Note: the PDK is modified. The flow below ran on IHP SG13G2 with a modified .lib file, in which the cells' delays, pin capacitances and power were randomly rescaled. The results are therefore not those of the original IHP SG13G2. The other PDK files (.lef, .gds, wire RC) are unchanged.

### config.mk
export PLATFORM = ihp-sg13g2
export DESIGN_NAME = nqueens_solver_flat
export DESIGN_NICKNAME = d
export VERILOG_FILES = /design/src/rtl/nq_pkg.sv /design/src/rtl/nqueens_solver_if.sv /design/src/rtl/nq_stack.sv /design/src/rtl/nqueens_solver.sv /design/src/flat_wrapper.sv
export SDC_FILE = /design/constraint.sdc
export NUM_CORES = 1
export LEC_CHECK = 0
export ABC_AREA = 1
export BUFFER_PORTS_ARGS = -buffer_cell sg13g2_buf_2
export CORE_UTILIZATION = 25
export DETAILED_ROUTE_END_ITERATION = 8
export GPL_TIMING_DRIVEN = 1
export LIB_FILES = /design/modified/sg13g2_stdcell_typ_1p20V_25C.lib
export PLACE_DENSITY_LB_ADDON = 0.2
export REMOVE_ABC_BUFFERS = 1
export SETUP_SLACK_MARGIN = 0.1
export SYNTH_ARGS = -nofsm -noshare
export SYNTH_HDL_FRONTEND = slang
export SYNTH_SLANG_ARGS = --single-unit
### constraint.sdc
create_clock -name clk -period 4 [get_ports clk]
set_clock_uncertainty 0.05 [all_clocks]
set_input_delay 0.4 -clock clk [delete_from_list [all_inputs] [get_ports clk]]
set_output_delay 0.4 -clock clk [all_outputs]
set_load 0.02 [all_outputs]
### src/rtl/nq_pkg.sv
// Shared types and index helpers for the N-queens solver.
package nq_pkg;

  typedef enum logic [2:0] {IDLE, SCAN, BACK, EMIT, DONE} nq_state_e;

  function automatic int nq_w(input int n);
    return $clog2(n);
  endfunction

  // Rising diagonal: constant row+col.
  function automatic int d1_idx(input int row, input int col);
    return row + col;
  endfunction

  // Falling diagonal: constant row-col, offset so the index is never negative.
  function automatic int d2_idx(input int row, input int col, input int n);
    return row - col + n - 1;
  endfunction

endpackage

### src/rtl/nqueens_solver_if.sv
// Control and placement-stream bundle between a requester and the N-queens solver.
interface nqueens_solver_if #(
  parameter int N     = 8,
  parameter int W     = nq_pkg::nq_w(N),
  parameter int CNT_W = 16
);
  logic             start;
  logic             mode;
  logic             abort;
  logic             busy;
  logic             done;
  logic             sol_valid;
  logic             sol_ready;
  logic [N*W-1:0]   sol_rows;
  logic [CNT_W-1:0] sol_count;
  logic             found;

  modport master (
    output start, mode, abort, sol_ready,
    input  busy, done, sol_valid, sol_rows, sol_count, found
  );

  modport slave (
    input  start, mode, abort, sol_ready,
    output busy, done, sol_valid, sol_rows, sol_count, found
  );
endinterface

### src/rtl/nq_stack.sv
// Per-column row stack: one synchronous write port, two combinational reads, flat view.
// Latency: write visible the cycle after wr_en; no flow control of its own.
module nq_stack #(
  parameter int N = 8,
  parameter int W = nq_pkg::nq_w(N)
) (
  input  logic           clk,
  input  logic           rst,
  input  logic           wr_en,
  input  logic [W-1:0]   wr_idx,
  input  logic [W-1:0]   wr_dat,
  input  logic [W-1:0]   rd_idx,
  output logic [W-1:0]   rd_dat,
  output logic [W-1:0]   last_dat,
  output logic [N*W-1:0] flat
);
  logic [W-1:0] mem [N];

  always_ff @(posedge clk or negedge rst) begin
    if (!rst) begin
      for (int i = 0; i < N; i++) mem[i] <= '0;
    end else if (wr_en) begin
      mem[wr_idx] <= wr_dat;
    end
  end

  assign rd_dat   = mem[rd_idx];
  assign last_dat = mem[N-1];

  always_comb begin
    flat = '0;
    for (int i = 0; i < N; i++) flat[i*W +: W] = mem[i];
  end
endmodule

### src/rtl/nqueens_solver.sv
// Column-by-column backtracking N-queens search, one candidate row per cycle.
// Placements stream on sol_valid/sol_ready; a stalled consumer freezes the search in EMIT.
module nqueens_solver #(
  parameter int N     = 8,
  parameter int W     = nq_pkg::nq_w(N),
  parameter int CNT_W = 16
) (
  input logic              clk,
  input logic              rst,
  nqueens_solver_if.slave  bus
);
  import nq_pkg::*;

  localparam int DN = 2*N - 1;
  localparam int DW = $clog2(DN);

  if (N < 4 || N > 16) begin : g_bad_n
    $error("nqueens_solver: N must be in 4..16");
  end

  nq_state_e        state, state_nxt;
  logic             mode_q;
  logic [W-1:0]     col;
  logic [W:0]       row;
  logic [N-1:0]     row_mask;
  logic [DN-1:0]    d1_mask, d2_mask;
  logic [N*W-1:0]   sol_rows_q, sol_rows_nxt, stk_flat;
  logic [CNT_W-1:0] sol_count_q;

  logic [W-1:0]  cur_r, pop_col, stk_rd, stk_last;
  logic [DW-1:0] d1_cur, d2_cur, d1_pop, d2_pop, d1_last, d2_last;
  logic          row_end, last_col, safe;
  logic          do_init, do_place, do_adv, do_back, do_pop, do_cnt;

  assign cur_r    = row[W-1:0];
  assign pop_col  = col - W'(1);
  assign row_end  = (row == (W+1)'(N));
  assign last_col = (col == W'(N-1));

  assign d1_cur  = DW'(d1_idx(int'(cur_r), int'(col)));
  assign d2_cur  = DW'(d2_idx(int'(cur_r), int'(col), N));
  assign d1_pop  = DW'(d1_idx(int'(stk_rd), int'(pop_col)));
  assign d2_pop  = DW'(d2_idx(int'(stk_rd), int'(pop_col), N));
  assign d1_last = DW'(d1_idx(int'(stk_last), N-1));
  assign d2_last = DW'(d2_idx(int'(stk_last), N-1, N));

  assign safe = !row_mask[cur_r] && !d1_mask[d1_cur] && !d2_mask[d2_cur];

  nq_stack #(.N(N), .W(W)) u_stack (
    .clk      (clk),
    .rst      (rst),
    .wr_en    (do_place),
    .wr_idx   (col),
    .wr_dat   (cur_r),
    .rd_idx   (pop_col),
    .rd_dat   (stk_rd),
    .last_dat (stk_last),
    .flat     (stk_flat)
  );

  // The final column's row is still being written, so splice it in directly.
  always_comb begin
    sol_rows_nxt = stk_flat;
    sol_rows_nxt[(N-1)*W +: W] = cur_r;
  end

  always_ff @(posedge clk or negedge rst) begin
    if (!rst) state <= IDLE;
    else      state <= state_nxt;
  end

  always_comb begin
    state_nxt = state;
    do_init   = 1'b0;
    do_place  = 1'b0;
    do_adv    = 1'b0;
    do_back   = 1'b0;
    do_pop    = 1'b0;
    do_cnt    = 1'b0;
    case (state)
      IDLE: if (bus.start) begin
        do_init   = 1'b1;
        state_nxt = SCAN;
      end
      SCAN: begin
        if (row_end) begin
          state_nxt = BACK;
        end else if (safe) begin
          do_place = 1'b1;
          if (last_col) state_nxt = EMIT;
        end else begin
          do_adv = 1'b1;
        end
      end
      BACK: begin
        if (col == '0) begin
          state_nxt = DONE;
        end else begin
          do_back   = 1'b1;
          state_nxt = SCAN;
        end
      end
      EMIT: if (bus.sol_ready) begin
        do_cnt = 1'b1;
        if (!mode_q) begin
          state_nxt = DONE;
        end else begin
          do_pop    = 1'b1;
          state_nxt = SCAN;
        end
      end
      DONE:    state_nxt = IDLE;
      default: state_nxt = IDLE;
    endcase
    // Abort overrides every search transition, including a pending handshake.
    if (bus.abort && (state == SCAN || state == BACK || state == EMIT)) begin
      state_nxt = DONE;
      do_place  = 1'b0;
      do_adv    = 1'b0;
      do_back   = 1'b0;
      do_pop    = 1'b0;
      do_cnt    = 1'b0;
    end
  end

  always_ff @(posedge clk or negedge rst) begin
    if (!rst) begin
      mode_q      <= 1'b0;
      col         <= '0;
      row         <= '0;
      row_mask    <= '0;
      d1_mask     <= '0;
      d2_mask     <= '0;
      sol_rows_q  <= '0;
      sol_count_q <= '0;
    end else begin
      if (do_init) begin
        mode_q      <= bus.mode;
        col         <= '0;
        row         <= '0;
        row_mask    <= '0;
        d1_mask     <= '0;
        d2_mask     <= '0;
        sol_count_q <= '0;
      end
      if (do_place) begin
        row_mask[cur_r]  <= 1'b1;
        d1_mask[d1_cur]  <= 1'b1;
        d2_mask[d2_cur]  <= 1'b1;
        if (last_col) begin
          sol_rows_q <= sol_rows_nxt;
        end else begin
          col <= col + W'(1);
          row <= '0;
        end
      end
      if (do_adv) row <= row + (W+1)'(1);
      if (do_back) begin
        col              <= pop_col;
        row_mask[stk_rd] <= 1'b0;
        d1_mask[d1_pop]  <= 1'b0;
        d2_mask[d2_pop]  <= 1'b0;
        row              <= {1'b0, stk_rd} + (W+1)'(1);
      end
      if (do_pop) begin
        row_mask[stk_last] <= 1'b0;
        d1_mask[d1_last]   <= 1'b0;
        d2_mask[d2_last]   <= 1'b0;
        row                <= {1'b0, stk_last} + (W+1)'(1);
      end
      if (do_cnt && sol_count_q != '1) sol_count_q <= sol_count_q + CNT_W'(1);
    end
  end

  assign bus.busy      = (state == SCAN) || (state == BACK) || (state == EMIT);
  assign bus.done      = (state == DONE);
  assign bus.sol_valid = (state == EMIT);
  assign bus.sol_rows  = sol_rows_q;
  assign bus.sol_count = sol_count_q;
  assign bus.found     = |sol_count_q;
endmodule

### src/flat_wrapper.sv
// flat-port wrapper written by rule: the top's interface ports become plain ports
module nqueens_solver_flat import nq_pkg::*;
#(
  parameter int N     = 8,
  parameter int W     = nq_pkg::nq_w(N),
  parameter int CNT_W = 16
)
  (clk, rst, bus_start, bus_mode, bus_abort, bus_sol_ready, bus_busy, bus_done, bus_sol_valid, bus_sol_rows, bus_sol_count, bus_found);
  nqueens_solver_if #(.N(N), .W(W), .CNT_W(CNT_W)) bus_i ();
  input logic clk;
  input logic rst;
  input wire logic [$bits(bus_i.start)-1:0] bus_start;
  input wire logic [$bits(bus_i.mode)-1:0] bus_mode;
  input wire logic [$bits(bus_i.abort)-1:0] bus_abort;
  input wire logic [$bits(bus_i.sol_ready)-1:0] bus_sol_ready;
  output wire logic [$bits(bus_i.busy)-1:0] bus_busy;
  output wire logic [$bits(bus_i.done)-1:0] bus_done;
  output wire logic [$bits(bus_i.sol_valid)-1:0] bus_sol_valid;
  output wire logic [$bits(bus_i.sol_rows)-1:0] bus_sol_rows;
  output wire logic [$bits(bus_i.sol_count)-1:0] bus_sol_count;
  output wire logic [$bits(bus_i.found)-1:0] bus_found;
  assign bus_i.start = bus_start;
  assign bus_i.mode = bus_mode;
  assign bus_i.abort = bus_abort;
  assign bus_i.sol_ready = bus_sol_ready;
  assign bus_busy = bus_i.busy;
  assign bus_done = bus_i.done;
  assign bus_sol_valid = bus_i.sol_valid;
  assign bus_sol_rows = bus_i.sol_rows;
  assign bus_sol_count = bus_i.sol_count;
  assign bus_found = bus_i.found;
  nqueens_solver #(.N(N), .W(W), .CNT_W(CNT_W)) u_core (.clk(clk), .rst(rst), .bus(bus_i));
endmodule
### ihp-sg13g2_excerpts/config.mk
# Excerpt of ihp-sg13g2/config.mk
# The design's config.mk overrides what is set with ?=.
export DONT_USE_CELLS += \
sg13g2_lgcp_1 \
sg13g2_sighold \
sg13g2_slgcp_1 \
sg13g2_dfrbp_2
export IO_PLACER_V ?= Metal2
export IO_PLACER_H ?= Metal3
export CORE_MARGIN ?= 17.5
export PLACE_DENSITY ?= 0.65
export MIN_ROUTING_LAYER    ?= Metal2
export MAX_ROUTING_LAYER    ?= Metal5
### ihp-sg13g2_excerpts/tech.lef
# Excerpt of ihp-sg13g2/lef/sg13g2_tech.lef
LAYER Metal1
  TYPE ROUTING ;
  DIRECTION HORIZONTAL ;
  PITCH 0.42 ;
  WIDTH 0.16 ;
END Metal1
LAYER Metal2
  TYPE ROUTING ;
  DIRECTION VERTICAL ;
  PITCH 0.48 ;
  WIDTH 0.20 ;
END Metal2
LAYER Metal3
  TYPE ROUTING ;
  DIRECTION HORIZONTAL ;
  PITCH 0.42 ;
  WIDTH 0.20 ;
END Metal3
LAYER Metal4
  TYPE ROUTING ;
  DIRECTION VERTICAL ;
  PITCH 0.48 ;
  WIDTH 0.20 ;
END Metal4
LAYER Metal5
  TYPE ROUTING ;
  DIRECTION HORIZONTAL ;
  PITCH 0.42 ;
  WIDTH 0.20 ;
END Metal5
# Excerpt of ihp-sg13g2/lef/sg13g2_stdcell.lef
SITE CoreSite
  CLASS CORE ;
  SIZE 0.48 BY 3.78 ;
END CoreSite
### ihp-sg13g2_excerpts/setRC.tcl
# Excerpt of ihp-sg13g2/setRC.tcl
# kohm/um and pF/um, for estimates until the routed wires are extracted.
set_layer_rc -layer Metal2 -resistance 2.53519E-03 -capacitance 1.69121E-04
set_layer_rc -layer Metal3 -resistance 1.54329E-03 -capacitance 1.82832E-04
set_layer_rc -layer Metal4 -resistance 6.31424E-04 -capacitance 1.66454E-04
set_layer_rc -layer Metal5 -resistance 6.84051E-04 -capacitance 8.57431E-05
set_wire_rc -signal -resistance 2.07259E-03 -capacitance 1.73072E-04
set_wire_rc -clock -resistance 2.48603E-03 -capacitance 1.44812E-04
### ihp-sg13g2_excerpts/modified/cells.lib
/* modified .lib (not the original values) */
/* Excerpt of the modified library that the flow read. Cells: for some kinds of gate, the type with
   the most instances after synthesis of run 1. It also covers part of the worst setup path after
   synthesis of run 1. Some of that path's arcs have their delay table, with only the index points
   near the path's slews and loads. The other tables are samples, cut to their first index points.
   Other cells, attributes and tables are omitted. */
/* /design/modified/sg13g2_stdcell_typ_1p20V_25C.lib (modified) */
library (sg13g2_stdcell_typ_1p20V_25C) {
  delay_model : table_lookup;
  capacitive_load_unit (1,pf);
  leakage_power_unit : "1pW";
  time_unit : "1ns";
  voltage_unit : "1V";
  input_threshold_pct_fall : 50;
  input_threshold_pct_rise : 50;
  nom_voltage : 1.2;
  output_threshold_pct_fall : 50;
  output_threshold_pct_rise : 50;
  slew_lower_threshold_pct_fall : 20;
  slew_lower_threshold_pct_rise : 20;
  slew_upper_threshold_pct_fall : 80;
  slew_upper_threshold_pct_rise : 80;
  power_lut_template (POWER_7x7ds1) {
    variable_1 : input_transition_time;
    variable_2 : total_output_net_capacitance;
  }
  lu_table_template (TIMING_DELAY_7x7ds1) {
    variable_1 : input_net_transition;
    variable_2 : total_output_net_capacitance;
  }
  power_lut_template (passive_POWER_7x1ds1) {
    variable_1 : input_transition_time;
  }
  cell (sg13g2_a21oi_1) {
    area : 9.072;
    cell_leakage_power : 121.346;
    pin (Y) {
      direction : "output";
      function : "!((A1*A2)+B1)";
      max_capacitance : 0.3;
      timing () {
        related_pin : "A1";
        timing_sense : negative_unate;
        timing_type : combinational;
        cell_rise (TIMING_DELAY_7x7ds1) {
          index_1 ("0.0186, 0.0966, 0.174");
          index_2 ("0.001, 0.0234, 0.039");
          values ( \
            "0.0417501, 0.159046, 0.239175", \
            "0.0646565, 0.187934, 0.268441", \
            "0.0771956, 0.212222, 0.293753" \
          );
        }
      }
    }
    pin (A1) {
      direction : "input";
      capacitance : 0.00452088;
      rise_capacitance : 0.00447888;
      fall_capacitance : 0.00456288;
    }
    pin (A2) {
      direction : "input";
      capacitance : 0.00457424;
      rise_capacitance : 0.00464373;
      fall_capacitance : 0.00450474;
    }
    pin (B1) {
      direction : "input";
      capacitance : 0.00431743;
      rise_capacitance : 0.0044232;
      fall_capacitance : 0.00421168;
    }
  }
  cell (sg13g2_and2_1) {
    area : 9.072;
    cell_leakage_power : 88.0704;
    pin (X) {
      direction : "output";
      function : "(A*B)";
      max_capacitance : 0.3;
      timing () {
        related_pin : "A";
        timing_sense : positive_unate;
        timing_type : combinational;
        cell_rise (TIMING_DELAY_7x7ds1) {
          index_1 ("0.0186, 0.0966, 0.174");
          index_2 ("0.001, 0.0234, 0.039");
          values ( \
            "0.0563529, 0.11482, 0.151967", \
            "0.0837141, 0.143008, 0.180091", \
            "0.101669, 0.161666, 0.198941" \
          );
        }
      }
    }
    pin (A) {
      direction : "input";
      capacitance : 0.0030765;
      rise_capacitance : 0.00307869;
      fall_capacitance : 0.0030743;
    }
    pin (B) {
      direction : "input";
      capacitance : 0.00306871;
      rise_capacitance : 0.00313329;
      fall_capacitance : 0.00300412;
    }
  }
  cell (sg13g2_buf_1) {
    area : 7.2576;
    cell_leakage_power : 55.1585;
    pin (X) {
      direction : "output";
      function : "A";
      max_capacitance : 0.3;
    }
    pin (A) {
      direction : "input";
      capacitance : 0.0027387;
      rise_capacitance : 0.0027742;
      fall_capacitance : 0.0027032;
    }
  }
  cell (sg13g2_buf_16) {
    area : 45.36;
    pin (X) {
      direction : "output";
      function : "A";
      max_capacitance : 4.8;
      timing () {
        related_pin : "A";
        timing_sense : positive_unate;
        timing_type : combinational;
        cell_rise (TIMING_DELAY_7x7ds1) {
          index_1 ("0.0186, 0.0966");
          index_2 ("0.001, 0.3744, 0.624");
          values ( \
            "0.0475742, 0.110451, 0.147903", \
            "0.0795685, 0.14346, 0.180832" \
          );
        }
      }
    }
    pin (A) {
      direction : "input";
      capacitance : 0.0206304;
      rise_capacitance : 0.0209763;
      fall_capacitance : 0.0202844;
    }
  }
  cell (sg13g2_dfrbpq_1) {
    area : 48.9888;
    cell_leakage_power : 260.363;
    pin (Q) {
      direction : "output";
      function : "IQ";
      max_capacitance : 0.3;
      timing () {
        related_pin : "CLK";
        timing_sense : non_unate;
        timing_type : rising_edge;
        cell_rise (TIMING_DELAY_7x7ds1) {
          index_1 ("0.0186, 0.0966");
          index_2 ("0.0234, 0.039");
          values ( \
            "0.141796, 0.169518", \
            "0.166209, 0.194006" \
          );
        }
      }
    }
    pin (CLK) {
      direction : "input";
      capacitance : 0.0034898;
      rise_capacitance : 0.00374138;
      fall_capacitance : 0.00319628;
      internal_power () {
        rise_power (passive_POWER_7x1ds1) {
          index_1 ("0.0186, 0.0966");
          values ( \
            "0.00927931, 0.00895482" \
          );
        }
      }
    }
    pin (D) {
      direction : "input";
      capacitance : 0.00178872;
      rise_capacitance : 0.00177601;
      fall_capacitance : 0.00180145;
    }
    pin (RESET_B) {
      direction : "input";
      capacitance : 0.00640919;
      rise_capacitance : 0.0064217;
      fall_capacitance : 0.00639876;
    }
    ff (IQ,IQN) {
      clear : "RESET_B'";
      clocked_on : "CLK";
      next_state : "D";
    }
  }
  cell (sg13g2_inv_1) {
    area : 5.4432;
    cell_leakage_power : 54.8128;
    pin (Y) {
      direction : "output";
      function : "!(A)";
      max_capacitance : 0.3;
      internal_power () {
        related_pin : "A";
        rise_power (POWER_7x7ds1) {
          index_1 ("0.0186, 0.0966");
          index_2 ("0.001, 0.0234, 0.039");
          values ( \
            "0.000911022, 0.00117152, 0.00116794", \
            "0.000910752, 0.00102651, 0.00107251" \
          );
        }
      }
    }
    pin (A) {
      direction : "input";
      capacitance : 0.00441587;
      rise_capacitance : 0.00449557;
      fall_capacitance : 0.00433619;
    }
  }
  cell (sg13g2_inv_8) {
    area : 18.144;
    pin (Y) {
      direction : "output";
      function : "!(A)";
      max_capacitance : 2.4;
      timing () {
        related_pin : "A";
        timing_sense : negative_unate;
        timing_type : combinational;
        cell_rise (TIMING_DELAY_7x7ds1) {
          index_1 ("0.0966, 0.174");
          index_2 ("0.001, 0.1872");
          values ( \
            "0.0246407, 0.104152", \
            "0.0300147, 0.131744" \
          );
        }
      }
    }
    pin (A) {
      direction : "input";
      capacitance : 0.0345741;
      rise_capacitance : 0.0351922;
      fall_capacitance : 0.0339559;
    }
  }
  cell (sg13g2_mux2_1) {
    area : 18.144;
    cell_leakage_power : 130.56;
    pin (X) {
      direction : "output";
      function : "(!S*A0)+(S*A1)";
      max_capacitance : 0.3;
      timing () {
        related_pin : "A0";
        timing_sense : positive_unate;
        timing_type : combinational;
        cell_rise (TIMING_DELAY_7x7ds1) {
          index_1 ("0.0186, 0.0966");
          index_2 ("0.001, 0.0234");
          values ( \
            "0.0645429, 0.122237", \
            "0.0935559, 0.151521" \
          );
        }
      }
    }
    pin (A0) {
      direction : "input";
      capacitance : 0.00358691;
      rise_capacitance : 0.00364168;
      fall_capacitance : 0.00353212;
    }
    pin (A1) {
      direction : "input";
      capacitance : 0.00372115;
      rise_capacitance : 0.0037757;
      fall_capacitance : 0.00366659;
    }
    pin (S) {
      direction : "input";
      capacitance : 0.0065149;
      rise_capacitance : 0.0065746;
      fall_capacitance : 0.0064552;
    }
  }
  cell (sg13g2_nand2_1) {
    area : 7.2576;
    cell_leakage_power : 47.1224;
    pin (Y) {
      direction : "output";
      function : "!(A*B)";
      max_capacitance : 0.3;
      timing () {
        related_pin : "A";
        timing_sense : negative_unate;
        timing_type : combinational;
        cell_rise (TIMING_DELAY_7x7ds1) {
          index_1 ("0.0186, 0.0966");
          index_2 ("0.001, 0.0234");
          values ( \
            "0.0154482, 0.059065", \
            "0.0297198, 0.0880688" \
          );
        }
      }
      internal_power () {
        related_pin : "B";
        rise_power (POWER_7x7ds1) {
          index_1 ("0.0186, 0.0966");
          index_2 ("0.001, 0.0234");
          values ( \
            "0.00172634, 0.00185691", \
            "0.00159133, 0.00173643" \
          );
        }
      }
    }
    pin (A) {
      direction : "input";
      capacitance : 0.00378057;
      rise_capacitance : 0.00383521;
      fall_capacitance : 0.00372593;
    }
    pin (B) {
      direction : "input";
      capacitance : 0.00390134;
      rise_capacitance : 0.0040558;
      fall_capacitance : 0.00374686;
    }
  }
  cell (sg13g2_nor2_1) {
    area : 7.2576;
    cell_leakage_power : 64.6803;
    pin (Y) {
      direction : "output";
      function : "!(A+B)";
      max_capacitance : 0.3;
    }
    pin (A) {
      direction : "input";
      capacitance : 0.00450021;
      rise_capacitance : 0.00445803;
      fall_capacitance : 0.00454239;
    }
    pin (B) {
      direction : "input";
      capacitance : 0.00432021;
      rise_capacitance : 0.0044293;
      fall_capacitance : 0.0042111;
    }
  }
  cell (sg13g2_nor2_2) {
    area : 10.8864;
    pin (Y) {
      direction : "output";
      function : "!(A+B)";
      max_capacitance : 0.3;
      timing () {
        related_pin : "A";
        timing_sense : negative_unate;
        timing_type : combinational;
        cell_rise (TIMING_DELAY_7x7ds1) {
          index_1 ("0.0186, 0.0966, 0.174");
          index_2 ("0.001, 0.0234");
          values ( \
            "0.0354551, 0.0955827", \
            "0.0564553, 0.123208", \
            "0.0671314, 0.144657" \
          );
        }
      }
    }
    pin (A) {
      direction : "input";
      capacitance : 0.00858891;
      rise_capacitance : 0.00852125;
      fall_capacitance : 0.00865658;
    }
    pin (B) {
      direction : "input";
      capacitance : 0.00829439;
      rise_capacitance : 0.00851166;
      fall_capacitance : 0.00807711;
    }
  }
  cell (sg13g2_o21ai_1) {
    area : 9.072;
    cell_leakage_power : 106.378;
    pin (Y) {
      direction : "output";
      function : "!((A1+A2)*B1)";
      max_capacitance : 0.3;
      timing () {
        related_pin : "A1";
        timing_sense : negative_unate;
        timing_type : combinational;
        cell_rise (TIMING_DELAY_7x7ds1) {
          index_1 ("0.0186, 0.0966");
          index_2 ("0.001, 0.0234, 0.039");
          values ( \
            "0.0768677, 0.257171, 0.380632", \
            "0.109651, 0.294437, 0.418223" \
          );
        }
      }
    }
    pin (A1) {
      direction : "input";
      capacitance : 0.00424815;
      rise_capacitance : 0.00436487;
      fall_capacitance : 0.00413144;
    }
    pin (A2) {
      direction : "input";
      capacitance : 0.00420916;
      rise_capacitance : 0.0044447;
      fall_capacitance : 0.00397361;
    }
    pin (B1) {
      direction : "input";
      capacitance : 0.00404413;
      rise_capacitance : 0.00415752;
      fall_capacitance : 0.00393075;
    }
  }
  cell (sg13g2_or2_1) {
    area : 9.072;
    cell_leakage_power : 59.7454;
    pin (X) {
      direction : "output";
      function : "(A+B)";
      max_capacitance : 0.3;
      timing () {
        related_pin : "A";
        timing_sense : positive_unate;
        timing_type : combinational;
        cell_rise (TIMING_DELAY_7x7ds1) {
          index_1 ("0.0186, 0.0966");
          index_2 ("0.001, 0.0234, 0.039");
          values ( \
            "0.0428387, 0.0929792, 0.125988", \
            "0.0710831, 0.121621, 0.154671" \
          );
        }
      }
    }
    pin (A) {
      direction : "input";
      capacitance : 0.00286375;
      rise_capacitance : 0.00285279;
      fall_capacitance : 0.0028747;
    }
    pin (B) {
      direction : "input";
      capacitance : 0.00266466;
      rise_capacitance : 0.00272479;
      fall_capacitance : 0.00260451;
    }
  }
  cell (sg13g2_xnor2_1) {
    area : 14.5152;
    cell_leakage_power : 118.808;
    pin (Y) {
      direction : "output";
      function : "!(A^B)";
      max_capacitance : 0.3;
      timing () {
        related_pin : "B";
        timing_sense : non_unate;
        timing_type : combinational;
        cell_rise (TIMING_DELAY_7x7ds1) {
          index_1 ("0.0186, 0.0966");
          index_2 ("0.039, 0.0648, 0.108");
          values ( \
            "0.170247, 0.26388, 0.420464", \
            "0.193118, 0.286825, 0.443715" \
          );
        }
      }
    }
    pin (A) {
      direction : "input";
      capacitance : 0.00792672;
      rise_capacitance : 0.00797352;
      fall_capacitance : 0.00787993;
    }
    pin (B) {
      direction : "input";
      capacitance : 0.00717452;
      rise_capacitance : 0.00720455;
      fall_capacitance : 0.00714448;
    }
  }
}
# results with the modified .lib
# [Word level (Yosys, flattened, before mapping)]
# Cells that the tools add are included.
[classes] n_addsub=18 n_mul=0 n_div=0 n_lt_le_gt_ge=21 n_eq_ne=11 shifts=0 muxes=83 bitwise=17 n_reduce_logical=25
[op_table] cell="15-bit two-way mux" count=8
[op_table] cell="15-bit AND" count=4
[op_table] cell="15-bit inverter" count=4
[op_table] cell="3-bit two-way mux" count=15
[op_table] cell="1-bit two-way mux" count=32
[op_table] cell="16-bit two-way mux" count=2
[op_table] cell="8-bit two-way mux" count=4
[op_table] cell="4-bit by 5-bit less-than comparator with 1-bit output, second input constant" count=6
[op_table] cell="15-bit OR" count=2
[op_table] cell="24-bit bitwise mux" count=1
[op_table] cell="1-bit demux with 4-bit select" count=6
[op_table] cell="4-bit by 1-bit greater-or-equal comparator with 1-bit output, second input constant" count=6
[op_table] cell="4-bit two-way mux" count=6
[op_table] cell="16-bit by 1-bit adder with 16-bit output, second input constant" count=1
[op_table] cell="8-bit AND" count=2
[op_table] cell="16-bit inequality test, second input constant" count=1
[op_table] cell="8-bit inverter" count=2
[op_table] cell="16-bit OR reduction" count=1
[op_table] cell="1-bit logical AND" count=14
[op_table] cell="4-bit adder, second input constant" count=3
[op_table] cell="3-bit by 4-bit less-than comparator with 1-bit output, second input constant" count=3
[op_table] cell="3-bit one-hot mux with 4 select lines" count=1
[op_table] cell="4-bit by 2-bit subtractor with 4-bit output, second input constant" count=3
[op_table] cell="3-bit binary-select mux with 3-bit select" count=1
[op_table] cell="other kinds (29)" count=47
[totals] ff_bits=113 latchBits=0 mem_bits_rw=0 mem_bits_ro=0 n_memories=0

# [Longest topological paths before layout]
# Gate-level depths: netlist of run 1.
[depth] ltp_word=17 mapped_depth=23

# [Modules after synthesis]
# A second synthesis of run 1 with hierarchy kept.
[hier_totals] cells_unflattened=1005 hier_area_um2=13085.4
[modules_own_cells] mod="nqueens_solver" instances=1 cells_each=828 area_each_um2=10596.1
[modules_own_cells] mod="nq_stack" instances=1 cells_each=177 area_each_um2=2489.4

# [Least setup slack after synthesis of run 1]
# OpenSTA, ideal clock, no wires.
[synth_path] path_type="register to register" startpoint="reg u_core.col[0]" endpoint="reg u_core.u_stack.mem, in the netlist u_core.u_stack.flat[6]" setup_ps=73 arrival_time_ps=1362 required_time_ps=3877 slack_ps=2515 stages_incl_launch_ff=20 cell_sequence="dfrbpq_1 -> buf_16 -> xnor2_1 -> nor2_2 -> nand2_2 -> nand2_2 -> inv_2 -> nand3_1 -> nand2_1 -> nand2_2 -> nor2_2 -> nand2_2 -> inv_2 -> nand2_2 -> inv_8 -> buf_16 -> nand4_1 -> inv_2 -> nand2_1 -> nand2_1"
[synth_between] elab_chain_cells=11
[synth_rtl] item="from (decl)" line="nqueens_solver.sv:23" text="logic [W-1:0] col;"
[synth_rtl] item="from (signal assigned)" line="nqueens_solver.sv:153" text="col <= col + W'(1);"
[synth_rtl] item="from (signal assigned)" line="nqueens_solver.sv:159" text="col <= pop_col;"
[synth_rtl] item="3-bit by 3-bit subtractor with 4-bit output" line="nq_pkg.sv:17" text="return row - col + n - 1;"
[synth_rtl] item="4-bit adder" line="nq_pkg.sv:17"
[synth_rtl] item="4-bit by 2-bit subtractor with 4-bit output" line="nq_pkg.sv:17"
[synth_rtl] item="1-bit binary-select mux with 4-bit select" line="nqueens_solver.sv:47" text="assign safe = !row_mask[cur_r] && !d1_mask[d1_cur] && !d2_mask[d2_cur];"
[synth_rtl] item="1-bit two-way mux (not written as such)" line="nqueens_solver.sv:47"
[synth_rtl] item="1-bit zero test" line="nqueens_solver.sv:47"
[synth_rtl] item="1-bit logical AND" line="nqueens_solver.sv:47"
[synth_rtl] item="1-bit two-way mux" line="nqueens_solver.sv:88" text="end else if (safe) begin"
[synth_rtl] item="1-bit two-way mux" line="nqueens_solver.sv:86" text="if (row_end) begin"
[synth_rtl] item="1-bit two-way mux" line="nqueens_solver.sv:80" text="case (state)"
[synth_rtl] item="1-bit two-way mux" line="nqueens_solver.sv:116" text="if (bus.abort && (state == SCAN || state == BACK || state == EMIT)) begin"
[synth_rtl] item="to (signal, indexed assignment)" line="nq_stack.sv:23" text="mem[wr_idx] <= wr_dat;"
[synth_rtl] item="to (decl)" line="nq_stack.sv:17" text="logic [W-1:0] mem [N];"
# Parallel ways exist; a longest one is shown, timed or not. The select of a mux whose other input is x is not followed.
# A chain may end at the register's enable or synchronous reset.

# [Worst setup path in the final report of run 1]
[layout_path] startpoint="reg u_core.row[0]" endpoint="reg u_core.u_stack.mem, in the netlist u_core.u_stack.flat[20]"
[layout_between] elab_chain_cells=11
[layout_rtl] item="from (decl)" line="nqueens_solver.sv:24" text="logic [W:0] row;"
[layout_rtl] item="from (signal assigned)" line="nqueens_solver.sv:157" text="if (do_adv) row <= row + (W+1)'(1);"
[layout_rtl] item="from (signal assigned)" line="nqueens_solver.sv:163" text="row <= {1'b0, stk_rd} + (W+1)'(1);"
[layout_rtl] item="from (signal assigned)" line="nqueens_solver.sv:169" text="row <= {1'b0, stk_last} + (W+1)'(1);"
[layout_rtl] item="3-bit by 3-bit subtractor with 4-bit output" line="nq_pkg.sv:17"
[layout_rtl] item="4-bit adder" line="nq_pkg.sv:17"
[layout_rtl] item="4-bit by 2-bit subtractor with 4-bit output" line="nq_pkg.sv:17"
[layout_rtl] item="1-bit binary-select mux with 4-bit select" line="nqueens_solver.sv:47"
[layout_rtl] item="1-bit two-way mux (not written as such)" line="nqueens_solver.sv:47"
[layout_rtl] item="1-bit zero test" line="nqueens_solver.sv:47"
[layout_rtl] item="1-bit logical AND" line="nqueens_solver.sv:47"
[layout_rtl] item="1-bit two-way mux" line="nqueens_solver.sv:88"
[layout_rtl] item="1-bit two-way mux *" line="nqueens_solver.sv:86"
[layout_rtl] item="1-bit two-way mux *" line="nqueens_solver.sv:80"
[layout_rtl] item="1-bit two-way mux *" line="nqueens_solver.sv:116"
# Mark *: on every way between the ends. The rest lies on a longest branch, timed or not. The select of a mux whose other input is x is not followed.

# [The excerpt's cells in the synthesized netlist of run 1]
[synth_cell_usage] cell_type="nand2_1" count=404 area_um2=2932.1
[synth_cell_usage] cell_type="inv_1" count=139 area_um2=756.6
[synth_cell_usage] cell_type="dfrbpq_1" count=110 area_um2=5388.8
[synth_cell_usage] cell_type="o21ai_1" count=31 area_um2=281.2
[synth_cell_usage] cell_type="nor2_1" count=30 area_um2=217.7
[synth_cell_usage] cell_type="mux2_1" count=17 area_um2=308.4
[synth_cell_usage] cell_type="xnor2_1" count=15 area_um2=217.7
[synth_cell_usage] cell_type="buf_1" count=15 area_um2=108.9
[synth_cell_usage] cell_type="a21oi_1" count=8 area_um2=72.6
[synth_cell_usage] cell_type="nor2_2" count=5 area_um2=54.4
[synth_cell_usage] cell_type="and2_1" count=3 area_um2=27.2
[synth_cell_usage] cell_type="buf_16" count=2 area_um2=90.7
[synth_cell_usage] cell_type="inv_8" count=1 area_um2=18.1
[synth_cell_usage] cell_type="or2_1" count=1 area_um2=9.1
[synth_cell_usage] cell_type="types not in the excerpt (17)" count=210 area_um2=2159.0
[synth_cell_usage] cell_type="all cells" count=991 area_um2=12642.6

# [Slew, load and delay along the worst setup path after synthesis of run 1]
# OpenSTA, ideal clock, no wires.
[synth_path_start] path_type="register to register" launch_clk_at_ns=0.0000
[synth_path_arcs] cell_type="dfrbpq_1" pins="CLK->Q" edges="rise->rise" input_transition_ns=0.0000 load_cap_pF=0.0299 cell_delay_ns=0.1475 out_arrival_ns=0.1475
[synth_path_arcs] cell_type="buf_16" pins="A->X" edges="rise->rise" input_transition_ns=0.0826 load_cap_pF=0.0476 cell_delay_ns=0.0818 out_arrival_ns=0.2292
[synth_path_arcs] cell_type="xnor2_1" pins="B->Y" edges="rise->rise" input_transition_ns=0.0243 load_cap_pF=0.0451 cell_delay_ns=0.1940 out_arrival_ns=0.4232
[synth_path_arcs] cell_type="nor2_2" pins="B->Y" edges="rise->fall" input_transition_ns=0.2482 load_cap_pF=0.0260 cell_delay_ns=0.1226 out_arrival_ns=0.5458
[synth_path_arcs] cell_type="nand2_2" pins="A->Y" edges="fall->rise" input_transition_ns=0.0861 load_cap_pF=0.0074 cell_delay_ns=0.0332 out_arrival_ns=0.5790
[synth_path_arcs] cell_type="nand2_2" pins="A->Y" edges="rise->fall" input_transition_ns=0.0261 load_cap_pF=0.0086 cell_delay_ns=0.0318 out_arrival_ns=0.6108
[synth_path_arcs] cell_type="inv_2" pins="A->Y" edges="fall->rise" input_transition_ns=0.0266 load_cap_pF=0.0041 cell_delay_ns=0.0198 out_arrival_ns=0.6306
[synth_path_arcs] cell_type="nand3_1" pins="B->Y" edges="rise->fall" input_transition_ns=0.0144 load_cap_pF=0.0037 cell_delay_ns=0.0465 out_arrival_ns=0.6771
[synth_path_arcs] cell_type="nand2_1" pins="A->Y" edges="fall->rise" input_transition_ns=0.0387 load_cap_pF=0.0078 cell_delay_ns=0.0335 out_arrival_ns=0.7106
[synth_path_arcs] cell_type="nand2_2" pins="B->Y" edges="rise->fall" input_transition_ns=0.0344 load_cap_pF=0.0087 cell_delay_ns=0.0377 out_arrival_ns=0.7483
[synth_path_arcs] cell_type="nor2_2" pins="A->Y" edges="fall->rise" input_transition_ns=0.0276 load_cap_pF=0.0078 cell_delay_ns=0.0564 out_arrival_ns=0.8047
[synth_path_arcs] cell_type="nand2_2" pins="B->Y" edges="rise->fall" input_transition_ns=0.0463 load_cap_pF=0.0160 cell_delay_ns=0.0518 out_arrival_ns=0.8565
[synth_path_arcs] cell_type="inv_2" pins="A->Y" edges="fall->rise" input_transition_ns=0.0433 load_cap_pF=0.0113 cell_delay_ns=0.0325 out_arrival_ns=0.8890
[synth_path_arcs] cell_type="nand2_2" pins="A->Y" edges="rise->fall" input_transition_ns=0.0284 load_cap_pF=0.0618 cell_delay_ns=0.1126 out_arrival_ns=1.0016
[synth_path_arcs] cell_type="inv_8" pins="A->Y" edges="fall->rise" input_transition_ns=0.1377 load_cap_pF=0.0401 cell_delay_ns=0.0467 out_arrival_ns=1.0483
[synth_path_arcs] cell_type="buf_16" pins="A->X" edges="rise->rise" input_transition_ns=0.0385 load_cap_pF=0.0486 cell_delay_ns=0.0638 out_arrival_ns=1.1121
[synth_path_arcs] cell_type="nand4_1" pins="A->Y" edges="rise->fall" input_transition_ns=0.0228 load_cap_pF=0.0198 cell_delay_ns=0.1420 out_arrival_ns=1.2542
[synth_path_arcs] cell_type="inv_2" pins="A->Y" edges="fall->rise" input_transition_ns=0.1682 load_cap_pF=0.0115 cell_delay_ns=0.0554 out_arrival_ns=1.3095
[synth_path_arcs] cell_type="nand2_1" pins="A->Y" edges="rise->fall" input_transition_ns=0.0455 load_cap_pF=0.0037 cell_delay_ns=0.0342 out_arrival_ns=1.3437
[synth_path_arcs] cell_type="nand2_1" pins="A->Y" edges="fall->rise" input_transition_ns=0.0263 load_cap_pF=0.0018 cell_delay_ns=0.0184 out_arrival_ns=1.3621
[synth_capture] arrival_time_ns=1.3621 required_time_ns=3.8769 slack_ns=2.5148

# results with the modified .lib
==> results of run 1 <==
==> worst register-to-register path, stage by stage (launching register included) <==
cell	delay, ns
dfrbpq_1	0.17
buf_1	0.20
buf_1	0.22
nand2_1	0.08
nand2b_2	0.09
nand2_2	0.05
o21ai_1	0.20
nand2_1	0.08
nand2_2	0.04
nor2_2	0.06
nand2_2	0.07
inv_2	0.04
nand2_2	0.14
inv_8	0.04
buf_1	0.16
buf_1	0.20
nand3_1	0.22
nor2_1	0.11
a21oi_1	0.04
==> state kept, by name, indices dropped and copies added, names as in the netlist <==
| register | flops |
|---|---|
| u_core.bus.sol_rows | 22 |
| u_core.state | 3 |
| u_core.row | 4 |
| u_core.u_stack.last_dat | 2 |
| u_core.col | 3 |
| u_core.bus.sol_count | 16 |
| u_core.d1_mask | 15 |
| u_core.d2_mask | 15 |
| u_core.row_mask | 8 |
| u_core.u_stack.flat | 21 |
| u_core.mode_q | 1 |
==> synth_stat cells <==
| cell type | count | share of area (%) |
|---|---|---|
| inv_8 | 1 | 0.14 |
| buf_1 | 15 | 0.86 |
| nor3_1 | 2 | 0.14 |
| nand2b_1 | 38 | 2.7 |
| or2_1 | 1 | 0.072 |
| nand2b_2 | 2 | 0.23 |
| xor2_1 | 7 | 0.80 |
| nor2_1 | 30 | 1.7 |
| nand3_1 | 73 | 5.2 |
| buf_8 | 3 | 0.56 |
| o21ai_1 | 31 | 2.2 |
| buf_4 | 7 | 0.80 |
| dfrbpq_1 | 110 | 43 |
| nor4_1 | 4 | 0.34 |
| nand4_1 | 28 | 2.4 |
| nand2_1 | 404 | 23 |
| xnor2_1 | 15 | 1.7 |
| nand3b_1 | 6 | 0.60 |
| inv_2 | 7 | 0.40 |
| a21o_1 | 2 | 0.20 |
| a22oi_1 | 4 | 0.34 |
| buf_16 | 2 | 0.72 |
| and2_1 | 3 | 0.22 |
| nand2_2 | 15 | 1.3 |
| nor2b_1 | 1 | 0.072 |
| buf_2 | 7 | 0.50 |
| a21oi_1 | 8 | 0.57 |
| nor2_2 | 5 | 0.43 |
| mux2_1 | 17 | 2.4 |
| inv_1 | 139 | 6.0 |
| nor2b_2 | 4 | 0.40 |
==> power groups by stage <==
| stage | logic, mW | clock network [mW] | registers (mW) |
|---|---|---|---|
| floorplan | 1.11 | 0 | 1.73 |
| CTS | 1.63 | 1.03 | 1.72 |
| finish | 1.62 | 1.00 | 1.72 |
| detailed placement | 1.62 | 0 | 1.73 |
| global route | 1.81 | 1.08 | 1.75 |
| global placement | 1.62 | 0 | 1.74 |
==> layout make-up <==
| class | count | share of cell area [%] |
|---|---|---|
| clock buffers | 19 | 5.56 |
| inverters | 147 | 5.98 |
| multi-input cells | 700 | 43.4 |
| flip-flops and latches | 110 | 39.0 |
| repair buffers | 102 | 6.01 |
==> cells by family after synthesis <==
| logic type | Yosys count | synth area share, % |
|---|---|---|
| AO/OA/AOI/OAI | 45 | 3.34 |
| buffers and inverters | 181 | 9.97 |
| flip-flops | 110 | 42.6 |
| XOR/XNOR | 22 | 2.53 |
| AND/OR/NAND/NOR | 616 | 39.1 |
| multiplexers | 17 | 2.44 |
==> stage by stage <==
stage	total power, mW	worst slack [ns]	instances	hold WS [ns]
after global placement	3.36	1.76	1059	0.152
final	4.34	1.66	1078	0.154
after CTS	4.38	1.65	1078	0.155
after detailed placement	3.35	1.67	1059	0.149
after floorplan	2.84	1.91	957	0.135
after global routing	4.64	1.40	1078	0.129
==> layer usage <==
metal   GRT usage [%]  routed length (um)  up-vias
Metal5              0                   0        -
Metal4         0.0636                 608        0
Metal3           10.0               14100       91
Metal2           12.9               14100     2816
Metal1              -                   -     3308
==> final timing paths <==
check,startpoint,end,cells after the start
min reg2reg,u_core.state[0]$_DFFE_PN0P_,u_core.state[0]$_DFFE_PN0P_,2
max,u_core.row[0]$_DFF_PN0_,u_core.u_stack.flat[20]$_DFFE_PN0P_,18
max reg2reg,u_core.row[0]$_DFF_PN0_,u_core.u_stack.flat[20]$_DFFE_PN0P_,18
min in group asynchronous,rst,u_core.u_stack.flat[20]$_DFFE_PN0P_,1
min,u_core.state[0]$_DFFE_PN0P_,u_core.state[0]$_DFFE_PN0P_,2
max in group asynchronous,rst,u_core.bus.sol_count[15]$_DFFE_PN0P_,5
==> flow_summary.ini, run 1 <==
[status]
run_status = complete, but fails checks
violations = fanout limit

[clocking]
htree_num_levels = 4
cts_resized = 0
cts_buffers = 17
cts_tree = done
cts_buffer_depth = 2
holdBufCountCts = 0
clk_pin_slew_ns = 0.03
cts_setup_buffers = 0
insertion_delay_ns = 0.30
clock_sinks = 110
root_buffer = buf_8

[timing]
rsz0062_at_grt = no
slew-limit-headroom_pct = 84.5
timing.final.crit_share_pct = 58.5
finalSetupTns_ns = 0
hold_viol = 0
finalSetupViolations = 0
tightest_slew_ns = 0.390
min_period_ns = 2.34
drv_slew = 0
clock.fmax_ghz = 0.427
drv_fanout = 1

[placement]
hpwl_mm = 22.9
place_congestion = 0.486
place.port_buffers = 49
dpl_cell_area_mm2 = 0.0130

[route]
routed_wirelength_mm = 28.8
wl_per_cell_um = 26.7
drtPass1Iterations = 4
num_vias = 6215
ant_nets = 0
drt_iter0_markers = 269
routed_via_density = 5.77
route.detailed.drc = 0

[die]
die_y_um = 260
core_area_mm2 = 0.0500
placementRows = 59
start_util_pct = 25.3
die_x_um = 260
io_pins = 50
die_area_mm2 = 0.0675
num_tap_cells = 0

[synth]
ys_seq_area_share_pct = 42.6
syn_inst = 991
synth_cell_type_count = 31
ys_warn_count = 1
syn_area_per_cell_um2 = 12.8
ys_ff_latch = 110
syn-cell-area_mm2 = 0.0126

[setup_path]
required_ns = 4.15
cp-end-kind = flip-flop
crit_slowest_cell = buf_1
rrSetupSlack_ns = 1.66
path_buf_inv = 6
start_kind = flip-flop
cpPeakStageDelay_ns = 0.22
cp.arrival_ns = 2.49
crit_family = simple AND/OR/NAND/NOR gates
cp_cell_sequence = buf_1 > buf_1 > nand2_1 > nand2b_2 > nand2_2 > o21ai_1 > nand2_1 > nand2_2 > nor2_2 > nand2_2 > inv_2 > nand2_2 > inv_8 > buf_1 > buf_1 > nand3_1 > nor2_1 > a21oi_1
cp_max_fo = 8
worstSetupPathType = flip-flop to flip-flop

[cells_and_area]
drive_gt1_share_pct = 9.46
seqCellArea_mm2 = 0.00539
layout_common_cells = nand2_1 (404), inv_1 (139), dfrbpq_1 (110)
finish.utilization_pct = 27.6
area.growth.synth_to_final_pct = 9.19
nets = 1084
finalInstanceArea_mm2 = 0.0138
final_common_cell = nand2_1
nFillCells = 3499
multiInputGateArea_mm2 = 0.00599
antenna_cells = 0

[power]
power_density_mw_per_mm2 = 315
swShare_pct = 40.7
power.internal_mw = 2.57
p_seq_share_pct = 39.6
pwr-share-clk_pct = 23.1
share_comb_of_total_power_pct = 37.3
ir_worst_vdd_mv = 6.62
p_leak_nw = 1140
switchingPower_mw = 1.77

[global_routing]
overflow = 0
grt_start_max_net_pins = 17
grt_pass1_wl_mm = 43.8
track_usage_pct = 5.68
antenna_found_initial = 0
grt_pass1_vias = 6397

[run]
drv_cap = 0

[hold_path]
hp-class = flip-flop to flip-flop
(Power assumes the default switching activity.)
==> run 2, diff against run 1 <==
- ABC_AREA: 1 -> 0
- clock period: 4 -> 1.9 ns (I/O delays scaled with it)
# results with the modified .lib
==> run 2 against run 1 <==
The run still ends with fanout limit unresolved. Synthesized area down 2.8%. Total power up 140%. Combinational power rose to 2.8 times the previous value. Die area down 2.4%. Worst hold slack worse by 0.0047 ns. Sequential share of layout area down 1.5 points. Clock power up 110%. Critical path depth down 6. Final area up 4.2%. Critical path type unchanged.
==> flow_summary.ini, run 2 <==
[cells_and_area]
nets = 900
area.growth.synth_to_final_pct = 17.1
final_common_cell = buf_1
drive_gt1_share_pct = 14.9
finish.utilization_pct = 29.7
layout_common_cells = buf_1 (111), dfrbpq_1 (107), mux2_1 (81)
finalInstanceArea_mm2 = 0.0144
stdcell_count = 894
antenna_cells = 0
largest_register_ff_count = 22

[synth]
synth_cell_type_count = 35
yosysTopAreaCellShare_pct = 43.9
syn-cell-area_mm2 = 0.0123
synthTopCellsByArea = dfrbpq_1 (44%), mux2_1 (12%), nand2_1 (4.3%), a221oi_1 (3.4%), nor2_1 (3.4%)
syn_area_per_cell_um2 = 16.7
ys_ff_latch = 110
ys_seq_area_share_pct = 43.9
synth_flop_cell = dfrbpq_1
synth_commonest_cells = dfrbpq_1 (110), mux2_1 (81), nand2_1 (72)
yosysMostFrequentCell = dfrbpq_1
yosys.area.top_type = dfrbpq_1
syn_inst = 734
ys_warn_count = 1

[placement]
place_congestion = 0.502
dpl_cell_area_mm2 = 0.0133
place.port_buffers = 49
placedCellCount = 848
hpwl_mm = 23.7

[timing]
tightest_slew_ns = 0.350
drv_slew = 0
hold_viol = 0
rsz0062_at_grt = yes
hold_ws_ns = 0.149
finalSetupViolations = 0
drv_fanout = 1
slew-limit-headroom_pct = 86.0
min_period_ns = 1.79
timing.final.crit_share_pct = 94.2
clock.fmax_ghz = 0.559

[setup_path]
crit_family = buffers and inverters
crit_slowest_cell = o21ai_1
cpPeakStageDelay_ns = 0.24
path_buf_inv = 5
start_kind = flip-flop
cp_max_fo = 6
required_ns = 2.05
cp-end-kind = flip-flop
worstSetupPathType = flip-flop to flip-flop
cp.arrival_ns = 1.94
cp_cell_sequence = buf_8 > mux4_1 > o21ai_1 > o21ai_1 > buf_2 > nor4_2 > nand3_1 > buf_4 > buf_1 > nor4_2 > buf_2 > mux2_1

[clocking]
htree_num_levels = 4
cts_buffer_depth = 2
cts_tree = done
root_buffer = buf_8
cts_buffers = 17
clock_sinks = 110
insertion_delay_ns = 0.30
clk_pin_slew_ns = 0.03

[power]
ir_worst_vdd_mv = 8.45
p_leak_nw = 1100
power_density_mw_per_mm2 = 738

[route]
num_vias = 6020
ant_nets = 0
metal4_length_um = 785
wl_metal2_mm = 15.0
routed_wirelength_mm = 30.0
route.detailed.drc = 0
drt_iter0_markers = 350
wl_per_cell_um = 33.5
routed_via_density = 6.73
drtPass1Iterations = 4
wl_metal3_mm = 14.2

[die]
start_util_pct = 25.3
die_y_um = 257
die_x_um = 257
num_tap_cells = 0
core_area_mm2 = 0.0485
io_pins = 50
die_area_mm2 = 0.0659
placementRows = 58

[hold_path]
hp-class = flip-flop to flip-flop

[global_routing]
grt_pass1_vias = 6301
overflow = 0
track_usage_pct = 6.06
grt_start_max_net_pins = 17
antenna_found_initial = 0
grt_pass1_wl_mm = 45.0

[run]
drv_cap = 0

[status]
run_status = complete, but fails checks
violations = fanout limit
run 2: power by group:
group | switching [mW] | internal, mW
Combinational | 2.89 | 1.72
Clock | 0.808 | 1.30
Sequential | 0.456 | 3.44
run 2: worst min-delay path: stages, from the launching register on:
cell      delay (ns)
dfrbpq_1        0.11
nand2_1         0.02
a22oi_1         0.04
run 2: per-stage QoR:
step	setup slack (ns)	setup TNS (ns)	total power, mW
finish	0.110	0	10.6
global route	-0.0497	-0.822	11.3
CTS	0.108	0	10.4
detailed placement	-0.0751	-1.44	8.28
global placement	-0.0527	-0.505	8.33
floorplan	-0.790	-48.84	6.52
run 2: cell families after synthesis:
family	share of synthesized area, %
buffers and inverters	5.57
muxes	13.8
DFF	43.9
and+or+nand+nor	23.0
xor gates and xnor gates	1.77
AOI/OAI and AO/OA	11.9
run 2: timing repair:
item	4_1_cts	5_1_grt
gates resized for setup	3	19
setup buffers	3	21
pin swaps	5	16
hold buffers	1	2
hold endpoints to repair	1	2
endpoints found under the setup margin	88	85
run 2: per-layer routing:
metal	vias up	global-route usage (%)	part of all wire [%]
Metal1	3053	-	-
Metal2	2862	14.1	50
Metal3	105	10.5	47
Metal4	0	0	2.6
Metal5	-	0	0
run 2: worst paths after layout:
| path | from | endpoint | slack (ns) | depth (start not counted) |
|---|---|---|---|---|
| min | u_core.d2_mask[11]$_DFF_PN0_ | u_core.d2_mask[11]$_DFF_PN0_ | 0.15 | 2 |
| max reg2reg | u_core.row[1]$_DFF_PN0_ | u_core.u_stack.flat[7]$_DFFE_PN0P_ | 0.11 | 12 |
| max | u_core.row[1]$_DFF_PN0_ | u_core.u_stack.flat[7]$_DFFE_PN0P_ | 0.11 | 12 |
| max in group asynchronous | rst | u_core.bus.sol_rows[13]$_DFFE_PN0P_ | 1.18 | 4 |
| min reg2reg | u_core.d2_mask[11]$_DFF_PN0_ | u_core.d2_mask[11]$_DFF_PN0_ | 0.15 | 2 |
| min in group asynchronous | rst | u_core.bus.sol_rows[5]$_DFFE_PN0P_ | 0.18 | 2 |
run 2: area by class of cell:
cell class | count | area, um2
Multi-Input combinational cell | 545 | 6240
Clock buffer | 19 | 767
Sequential cell | 110 | 5390
Timing Repair Buffer | 203 | 1890
Inverter | 17 | 92.5
Fill cell | 3283 | 34100
==> run 3, diff against run 2 <==
- CORE_UTILIZATION: 25 -> 60
- clock period: 1.9 -> 1.8 ns (I/O delays scaled with it)
# results with the modified .lib
==> run 3 against run 2 <==
The flow still finishes with violations (fanout limit). Non-clock buffer count rose by 8. Register-to-register slack got worse by 0.02 ns. Largest cell class unchanged. Critical path depth unchanged. Via count grew 6.7%. Highest routed layer is now Metal5.
==> flow_summary.ini, run 3 (synthesis gave the netlist of run 2 again) <==
[status]
run_status = complete, but fails checks
violations = fanout limit

[cells_and_area]
final_common_cell = buf_1
finish.utilization_pct = 72.9
finalInstanceArea_mm2 = 0.0145
area.growth.synth_to_final_pct = 18.4
nets = 908
nFillCells = 880
drive_gt1_share_pct = 16.0
layout_common_cells = buf_1 (110), dfrbpq_1 (105), mux2_1 (81)
largest_register_ff_count = 22
antenna_cells = 0
stdcell_count = 902

[setup_path]
start_kind = flip-flop
path_buf_inv = 5
cp_cell_sequence = buf_8 > mux4_1 > o21ai_1 > o21ai_1 > buf_2 > nor4_2 > nand3_1 > buf_4 > buf_16 > or2_2 > buf_4 > mux2_1
cp-end-kind = flip-flop
cpPeakStageDelay_ns = 0.19
worstSetupPathType = flip-flop to flip-flop
crit_family = buffers and inverters
cp_max_fo = 8
crit_slowest_cell = o21ai_1
required_ns = 1.94
cp.arrival_ns = 1.86

[placement]
placedCellCount = 849
pre_cts_ws_ns = -0.0416
place.port_buffers = 49
hpwl_mm = 20.6
place_congestion = 0.510
dpl_cell_area_mm2 = 0.0132

[clocking]
cts_tree = done
root_buffer = buf_8
htree_num_levels = 4
insertion_delay_ns = 0.28
cts_buffer_depth = 2
clk_pin_slew_ns = 0.03
clock_sinks = 110
cts_buffers = 17

[global_routing]
grt_pass1_vias = 6286
grt_pass1_wl_mm = 42.1
track_usage_pct = 11.5
antenna_found_initial = 0
grt_start_max_net_pins = 17
overflow = 0

[power]
switchingPower_mw = 4.39
pwr-share-clk_pct = 19.0
power.internal_mw = 7.00
p_seq_share_pct = 35.9
total_power_mw = 11.4
ir_worst_vdd_mv = 18.2
share_comb_of_total_power_pct = 45.0
p_leak_nw = 234
power_density_mw_per_mm2 = 783
swShare_pct = 38.6

[route]
routed_wirelength_mm = 27.1
route.detailed.drc = 0
drtPass1Iterations = 5
ant_nets = 0
drt_iter0_markers = 505
num_vias = 6424
routed_via_density = 7.12
wl_per_cell_um = 30.0

[hold_path]
hp-class = input port to asynchronous set/reset pin

[timing]
rsz0062_at_grt = yes
setup_slack_ns = 0.0868
finalSetupViolations = 0
drv_fanout = 1
hold_ws_ns = 0.0397
timing.final.crit_share_pct = 95.2
drv_slew = 0
finalSetupTns_ns = 0
clock.fmax_ghz = 0.584
hold_viol = 0
slew-limit-headroom_pct = 84.2
tightest_slew_ns = 0.397
min_period_ns = 1.71

[die]
core_area_mm2 = 0.0199
num_tap_cells = 0
die_x_um = 178
start_util_pct = 61.6
io_pins = 50
die_area_mm2 = 0.0317
die_y_um = 178
placementRows = 37

[run]
drv_cap = 0
## run 3: path summary, 6_finish.rpt
kind                                             startpoint                             endpoint  slack (ns)  depth (start not counted)
worst max register to register      u_core.row[1]$_DFF_PN0_   u_core.bus.sol_rows[3]$_DFFE_PN0P_        0.09                         12
worst min-delay path                                    rst  u_core.bus.sol_count[5]$_DFFE_PN0P_        0.04                          1
min in group clk                              bus_sol_ready          u_core.state[1]$_DFFE_PN0P_        0.05                          3
max in group asynchronous                               rst          u_core.d2_mask[8]$_DFF_PN0_        1.04                          4
worst max-delay path                u_core.row[1]$_DFF_PN0_   u_core.bus.sol_rows[3]$_DFFE_PN0P_        0.09                         12
worst min register to register  u_core.d1_mask[5]$_DFF_PN0_          u_core.d1_mask[5]$_DFF_PN0_        0.16                          2
## run 3: cell type report
class	instances	area [um2]	area share [%]
clock buffers	19	767	5.28
inverters	17	94.3	0.649
multi-input cells	545	6230	42.9
flip-flops and latches	110	5400	37.1
repair buffers	211	2050	14.1
## run 3: power by group through the flow
| stage | combinational [mW] | sequential [mW] | clock (mW) |
|---|---|---|---|
| after floorplan | 2.59 | 4.29 | 0 |
| after global placement | 4.34 | 4.07 | 0 |
| after detailed placement | 4.45 | 4.10 | 0 |
| after CTS | 4.59 | 4.08 | 2.19 |
| after global routing | 5.50 | 4.16 | 2.27 |
| final | 5.13 | 4.09 | 2.17 |
## run 3: metal layers
metal   wire length (um)  vias up  track usage (%)
Metal3             11600      366             17.7
Metal1                 -     3077                -
Metal2             13500     2976             29.2
Metal5                30        -                0
Metal4              1920        5            0.457
## run 3: repair_timing
item,4_1_cts,5_1_grt
hold endpoints to repair,1,0
gates cloned,0,0
setup buffers,11,22
setup endpoints to repair,85,87
resized for setup,11,37
hold buffers,1,0
pin swaps,7,29
